## config.mk

```make
export PLATFORM = ihp-sg13g2
export DESIGN_NAME = prog_loader
export DESIGN_NICKNAME = d
export VERILOG_FILES = /design/src/rtl/prog_loader.sv
export SDC_FILE = /design/constraint.sdc
export NUM_CORES = 1
export LEC_CHECK = 0
export ABC_AREA = 1
export BUFFER_PORTS_ARGS = -buffer_cell sg13g2_buf_2
export CORE_ASPECT_RATIO = 1.75
export CORE_MARGIN = 20
export CORE_UTILIZATION = 59
export CTS_BUF_LIST = sg13g2_buf_4 sg13g2_buf_8
export CTS_CLUSTER_SIZE = 4
export DETAILED_ROUTE_END_ITERATION = 12
export PLACE_DENSITY_LB_ADDON = 0.3
export SLEW_MARGIN = 20
export SYNTH_ARGS = -nofsm -noshare
export SYNTH_HDL_FRONTEND = slang
export SYNTH_SLANG_ARGS = --single-unit
```

## constraint.sdc

```tcl
create_clock -name clk -period 1.75 [get_ports clk]
set_clock_uncertainty 0.1 [all_clocks]
set_input_delay 0.2625 -clock clk [delete_from_list [all_inputs] [get_ports clk]]
set_output_delay 0.2625 -clock clk [all_outputs]
set_load 0.005 [all_outputs]
```

## src/rtl/prog_loader.sv

```systemverilog
// Boot-time program loader: receives a checksummed byte-stream image, packs byte pairs
// into 16-bit words, writes them to instruction memory, then releases the core from reset.
module prog_loader #(
  parameter int unsigned ADDR_W  = 8,
  parameter int unsigned TIMEOUT = 0
) (
  input  logic              clk,
  input  logic              reset,
  input  logic              rx_valid,
  input  logic [7:0]        rx_byte,
  output logic              rx_ready,
  output logic              imem_we,
  output logic [ADDR_W-1:0] imem_addr,
  output logic [15:0]       imem_wdata,
  output logic              core_reset,
  output logic              load_done,
  output logic              load_err
);

  localparam int unsigned CNT_W = ADDR_W + 1;
  localparam int unsigned TMO_W = 32;

  typedef enum logic [2:0] {
    S_COUNT,
    S_HI,
    S_LO,
    S_CSUM,
    S_RUN,
    S_ERR
  } state_t;

  state_t             state, state_d;
  logic [CNT_W-1:0]   n_words, n_words_d;
  logic [CNT_W-1:0]   word_idx, word_idx_d;
  logic [7:0]         hi_byte, hi_byte_d;
  logic [7:0]         xor_acc, xor_acc_d;
  logic [TMO_W-1:0]   tmo_ctr, tmo_ctr_d;
  logic               ready_d, we_d, core_reset_d, done_d, err_d;
  logic [ADDR_W-1:0]  addr_d;
  logic [15:0]        wdata_d;
  logic               xfer, tmo_hit;
  logic [CNT_W-1:0]   idx_inc;

  assign xfer    = rx_valid & rx_ready;
  assign idx_inc = word_idx + CNT_W'(1);
  assign tmo_hit = (TIMEOUT != 0) && (tmo_ctr == TMO_W'(TIMEOUT - 1));

  // State register and all registered outputs
  always_ff @(posedge clk) begin
    if (reset) begin
      state      <= S_COUNT;
      n_words    <= '0;
      word_idx   <= '0;
      hi_byte    <= '0;
      xor_acc    <= '0;
      tmo_ctr    <= '0;
      rx_ready   <= 1'b1;
      imem_we    <= 1'b0;
      imem_addr  <= '0;
      imem_wdata <= '0;
      core_reset <= 1'b1;
      load_done  <= 1'b0;
      load_err   <= 1'b0;
    end else begin
      state      <= state_d;
      n_words    <= n_words_d;
      word_idx   <= word_idx_d;
      hi_byte    <= hi_byte_d;
      xor_acc    <= xor_acc_d;
      tmo_ctr    <= tmo_ctr_d;
      rx_ready   <= ready_d;
      imem_we    <= we_d;
      imem_addr  <= addr_d;
      imem_wdata <= wdata_d;
      core_reset <= core_reset_d;
      load_done  <= done_d;
      load_err   <= err_d;
    end
  end

  // Next-state, datapath and output decode
  always_comb begin
    state_d    = state;
    n_words_d  = n_words;
    word_idx_d = word_idx;
    hi_byte_d  = hi_byte;
    xor_acc_d  = xor_acc;
    tmo_ctr_d  = tmo_ctr;
    we_d       = 1'b0;
    addr_d     = imem_addr;
    wdata_d    = imem_wdata;

    case (state)
      S_COUNT: begin
        tmo_ctr_d = '0;
        if (xfer) begin
          // COUNT of zero selects a full memory image
          n_words_d  = (rx_byte == 8'd0) ? CNT_W'(2 ** ADDR_W) : CNT_W'(rx_byte);
          xor_acc_d  = rx_byte;
          word_idx_d = '0;
          state_d    = S_HI;
        end
      end
      S_HI, S_LO, S_CSUM: begin
        if (xfer) begin
          tmo_ctr_d = '0;
          xor_acc_d = xor_acc ^ rx_byte;
          if (state == S_HI) begin
            hi_byte_d = rx_byte;
            state_d   = S_LO;
          end else if (state == S_LO) begin
            we_d       = 1'b1;
            addr_d     = word_idx[ADDR_W-1:0];
            wdata_d    = {hi_byte, rx_byte};
            word_idx_d = idx_inc;
            state_d    = (idx_inc == n_words) ? S_CSUM : S_HI;
          end else begin
            state_d = (rx_byte == xor_acc) ? S_RUN : S_ERR;
          end
        end else if (tmo_hit) begin
          state_d = S_ERR;
        end else if (TIMEOUT != 0) begin
          tmo_ctr_d = tmo_ctr + TMO_W'(1);
        end
      end
      default: state_d = state;
    endcase

    ready_d      = (state_d == S_COUNT) || (state_d == S_HI) ||
                   (state_d == S_LO)    || (state_d == S_CSUM);
    core_reset_d = (state_d != S_RUN);
    done_d       = (state_d == S_RUN);
    err_d        = (state_d == S_ERR);
  end

endmodule

```

==> results_tabular.tex <==
\begin{tabular}{lr}
\hline
Metric & Value \\
\hline
\multicolumn{2}{l}{\textbf{Final layout}} \\
Final core utilization & between 70 and 80\% \\
Number of antenna cells inserted & 0 \\
Final \#Nets & $\sim$500 \\
Post-route design area & between 7000 and 8000 um\^{}2 \\
Area grow syn2layout & 24.4\% \\
Area of combinational cells with multiple inputs & around 2100 um\^{}2 \\
Combined flip-flop and latch cell area & around 3200 um\^{}2 \\
Top library cells by usage in the layout, fill and taps aside & sg13g2\_dfrbpq\_1 (66), sg13g2\_tiehi (66), sg13g2\_inv\_1 (63), sg13g2\_o21ai\_1 (48), sg13g2\_a21oi\_1 (47) \\
Filler cell count in the final layout & $\sim$400 \\
Fraction of final layout cells with drive strength greater than 1 & between 10 and 15\% \\
\multicolumn{2}{l}{\textbf{GRT}} \\
GRT Resource Usage Total & $\sim$8.1\% \\
Global routing's busiest layer & Metal2 \\
Metal4 track demand over resource in global routing & less than 1\% \\
Remaining global-route overflow & 0 \\
Grt Metal2 use & a little under a quarter \\
Metal3 demand-to-capacity share in global routing & between 10\% and 20\% \\
Largest net degree at the start of global routing & 17 \\
Initial antenna violation count & 0 \\
Number of global-route vias before repair & around 2.7k \\
Global-route wire length before repair & 16800 um \\
\multicolumn{2}{l}{\textbf{Setup path}} \\
Number of stages on the worst setup path & 12 \\
Cell chain of the critical path & nand2\_2 -> nor3\_2 -> nand3\_1 -> nor2b\_2 -> nand2\_2 -> nand2\_1 -> nand3\_1 -> nand2\_1 -> nand3\_1 -> nand2\_2 -> nand2\_2 -> nor2\_2 \\
Worst path required time & $\sim$1.9 ns \\
Crit Path Category & flip-flop to flip-flop \\
Crit path top cell by count & sg13g2\_nand2\_2 \\
Reg2Reg Depth & 12 \\
Crit path launch type & flip-flop \\
Critical Path AT & roughly 1.7 ns \\
Count of buffer and inverter cells on the critical path & 0 \\
Slowest cell delay on critical path & about 0.28 ns \\
Capturing element type of the critical path & flip-flop \\
Max Fanout on Critical Path & 8 \\
Cell type group with the largest total delay on the critical path & simple AND/OR/NAND/NOR gates \\
Slowest library cell on the worst path & sg13g2\_dfrbpq\_1 \\
\multicolumn{2}{l}{\textbf{CTS}} \\
Clk sinks & 66 \\
Number of instances resized during post-cts repair & 0 \\
TritonCTS clock tree & built \\
Number of buffers on the longest clock path & 2 \\
Total clock buffers created by CTS & 17 \\
Total of hold buffers inserted after clock tree synthesis & 1 \\
Clock transition at the registers of the reported paths & approximately 0.030 ns \\
Clk Tree Root Cell & sg13g2\_buf\_4 \\
Post-CTS Setup Bufs & 0 \\
Clock insertion delay at the later pin of the skew report & between 0.3 and 0.4 ns \\
H-tree Lvls & 4 \\
\multicolumn{2}{l}{\textbf{Die}} \\
Std-Cell Rows & 33 \\
Starting density of the core & a little over 60\% \\
Core area & 9220 um\^{}2 \\
Area enclosed by the die boundary & roughly 20000 um\^{}2 \\
Tap cell count & 0 \\
Die Width & between 100 and 150 um \\
Vert. Die Dim & between 150 and 200 um \\
Io pins & 40 \\
\multicolumn{2}{l}{\textbf{Placed design}} \\
Routability cong. & 0.488 \\
Count of buffers from port buffering & 39 \\
Total cell area at the placement stage & 6640 um\^{}2 \\
Sum of net half-perimeters after detailed placement & 7990 um \\
\multicolumn{2}{l}{\textbf{STA}} \\
Final period util & between 80\% and 90\% \\
Final count of hold timing violations & 0 \\
RSZ-0062 raised after global routing & false \\
TNS Setup & 0 ns \\
Max-fanout violation count & 1 \\
Transition time at the pin with the least slew margin & 0.221 ns \\
Hold slack final & around 0.075 ns \\
Headroom to the max-slew limit & about nine tenths \\
Fmax & $\sim$640 MHz \\
Setup Viol. Count Final & 0 \\
Final Critical Period & 1.56 ns \\
Max-slew violation count & 0 \\
\multicolumn{2}{l}{\textbf{Synth}} \\
Post-synthesis cell area & approximately 5700 um\^{}2 \\
Synth unique cells & 25 \\
Post-synthesis simple-gate area fraction & between 10\% and 20\% \\
Post-synthesis sequential area ratio & 56.5\% \\
Main combinational cell family by area after synthesis & compound AO/OA/AOI/OAI gates \\
Share of the synthesized netlist area taken by xor and xnor gates & around 3.3\% \\
Count of yosys warnings during synthesis & 1 \\
Post-synthesis mux area share & 0\% \\
Complex-gate fraction of the synthesized area & 17.0\% \\
Flip-flop and latch count after synthesis & 66 \\
Avg Synthesized Cell Area & $\sim$16 um\^{}2 \\
Post-synthesis instance total & $\sim$350 \\
\multicolumn{2}{l}{\textbf{Pwr}} \\
Peak ir drop on the vdd network & 6.07 mV \\
Pwr/cell area & roughly 500 nW/um\^{}2 \\
Leakage component of the power & around 0.17 uW \\
\multicolumn{2}{l}{\textbf{Detailed routing}} \\
Overall via count from detail\_route & 2834 \\
Post-detailed-route wirelength per cell & about 21 um \\
Number of remaining DRC errors & 0 \\
First-pass iteration count of the detailed router & 4 \\
Post-detailed-route via-to-cell ratio & $\sim$5.6 \\
DRT antenna net count & 0 \\
Initial detailed-routing violation count & $\sim$180 \\
DRT Wirelength & between 10000 and 15000 um \\
\multicolumn{2}{l}{\textbf{Job}} \\
Max-cap violations & 0 \\
\multicolumn{2}{l}{\textbf{Status}} \\
Failing checks & fanout limit \\
Status & finished with violations \\
\multicolumn{2}{l}{\textbf{Hold path}} \\
Class of the most critical hold timing path & input port to flip-flop \\
WHS Path Cells & 3 \\
\hline
\end{tabular}
-- layout make-up --
cell class	instances	area share [%]
flip-flops and latches	66	45.4
multi-input cells	221	29.3
repair buffers	68	8.08
tie cells	66	6.73
clock buffers	17	5.50
inverters	51	3.95
clock inverters	14	1.07
-- sequential cells by signal (all words and copies together) (netlist names) --
register and flops:
core_reset 1, hi_byte 8, imem_addr 8, imem_wdata 16, imem_we 1, load_done 1, load_err 1, n_words 9
rx_ready 1, state 3, word_idx 9, xor_acc 8
-- per-layer routing --
metal | wire length, um | vias to the layer above
Metal2 | 5960 | 1237
Metal5 | 12 | -
Metal3 | 3810 | 123
Metal4 | 823 | 2
Metal1 | - | 1472
-- logic make-up after synthesis --
logic type	count (synthesis)
other cells	1
compound gates	105
buf+inv	65
simple gates	103
xor+xnor	13
flops	66
-- where the power goes --
| group | internal, uW | switching (uW) | total [uW] |
|---|---|---|---|
| clock network | 712 | 439 | 1150 |
| registers | 2110 | 24.8 | 2140 |
| logic | 67.2 | 140 | 207 |
| total | 2890 | 603 | 3490 |
-- synth_stat cells --
cell type | count | share of area [%]
sg13g2_a21o_1 | 1 | 0.22
sg13g2_a21oi_1 | 47 | 7.4
sg13g2_a22oi_1 | 9 | 1.7
sg13g2_and4_1 | 5 | 1.3
sg13g2_buf_1 | 12 | 1.5
sg13g2_buf_2 | 1 | 0.16
sg13g2_buf_8 | 1 | 0.41
sg13g2_dfrbpq_1 | 66 | 56
sg13g2_inv_1 | 49 | 4.7
sg13g2_inv_2 | 2 | 0.25
sg13g2_nand2_1 | 34 | 4.3
sg13g2_nand2_2 | 5 | 0.95
sg13g2_nand2b_1 | 1 | 0.16
sg13g2_nand3_1 | 20 | 3.2
sg13g2_nand4_1 | 3 | 0.57
sg13g2_nor2_1 | 13 | 1.6
sg13g2_nor2_2 | 4 | 0.76
sg13g2_nor2b_2 | 1 | 0.22
sg13g2_nor3_1 | 9 | 1.4
sg13g2_nor3_2 | 1 | 0.29
sg13g2_nor4_1 | 7 | 1.3
sg13g2_o21ai_1 | 48 | 7.6
sg13g2_tiehi | 1 | 0.13
sg13g2_xnor2_1 | 5 | 1.3
sg13g2_xor2_1 | 8 | 2.0
-- worst paths after layout --
kind                                    start             to  slack [ns]
worst max-delay path              word_idx[0]       state[1]        0.19
worst min-delay path               rx_byte[0]     xor_acc[0]        0.08
worst min register to register  imem_wdata[4]  imem_wdata[4]        0.19
worst max register to register    word_idx[0]       state[1]        0.19
-- worst min-delay path: stages --
cell	delay (ns)
sg13g2_buf_2	0.09
sg13g2_a22oi_1	0.08
sg13g2_nor3_1	0.04
-- per-stage QoR --
step           std cells  setup slack (ns)  power (uW)
4_1_cts              503             0.201        3500
6_report             503             0.188        3490
3_5_place_dp         471             0.219        2350
2_1_floorplan        418             0.463        2280
5_1_grt              503            0.0767        3600
3_3_place_gp         471             0.309        2350
Power figures use the tool's default switching activity.
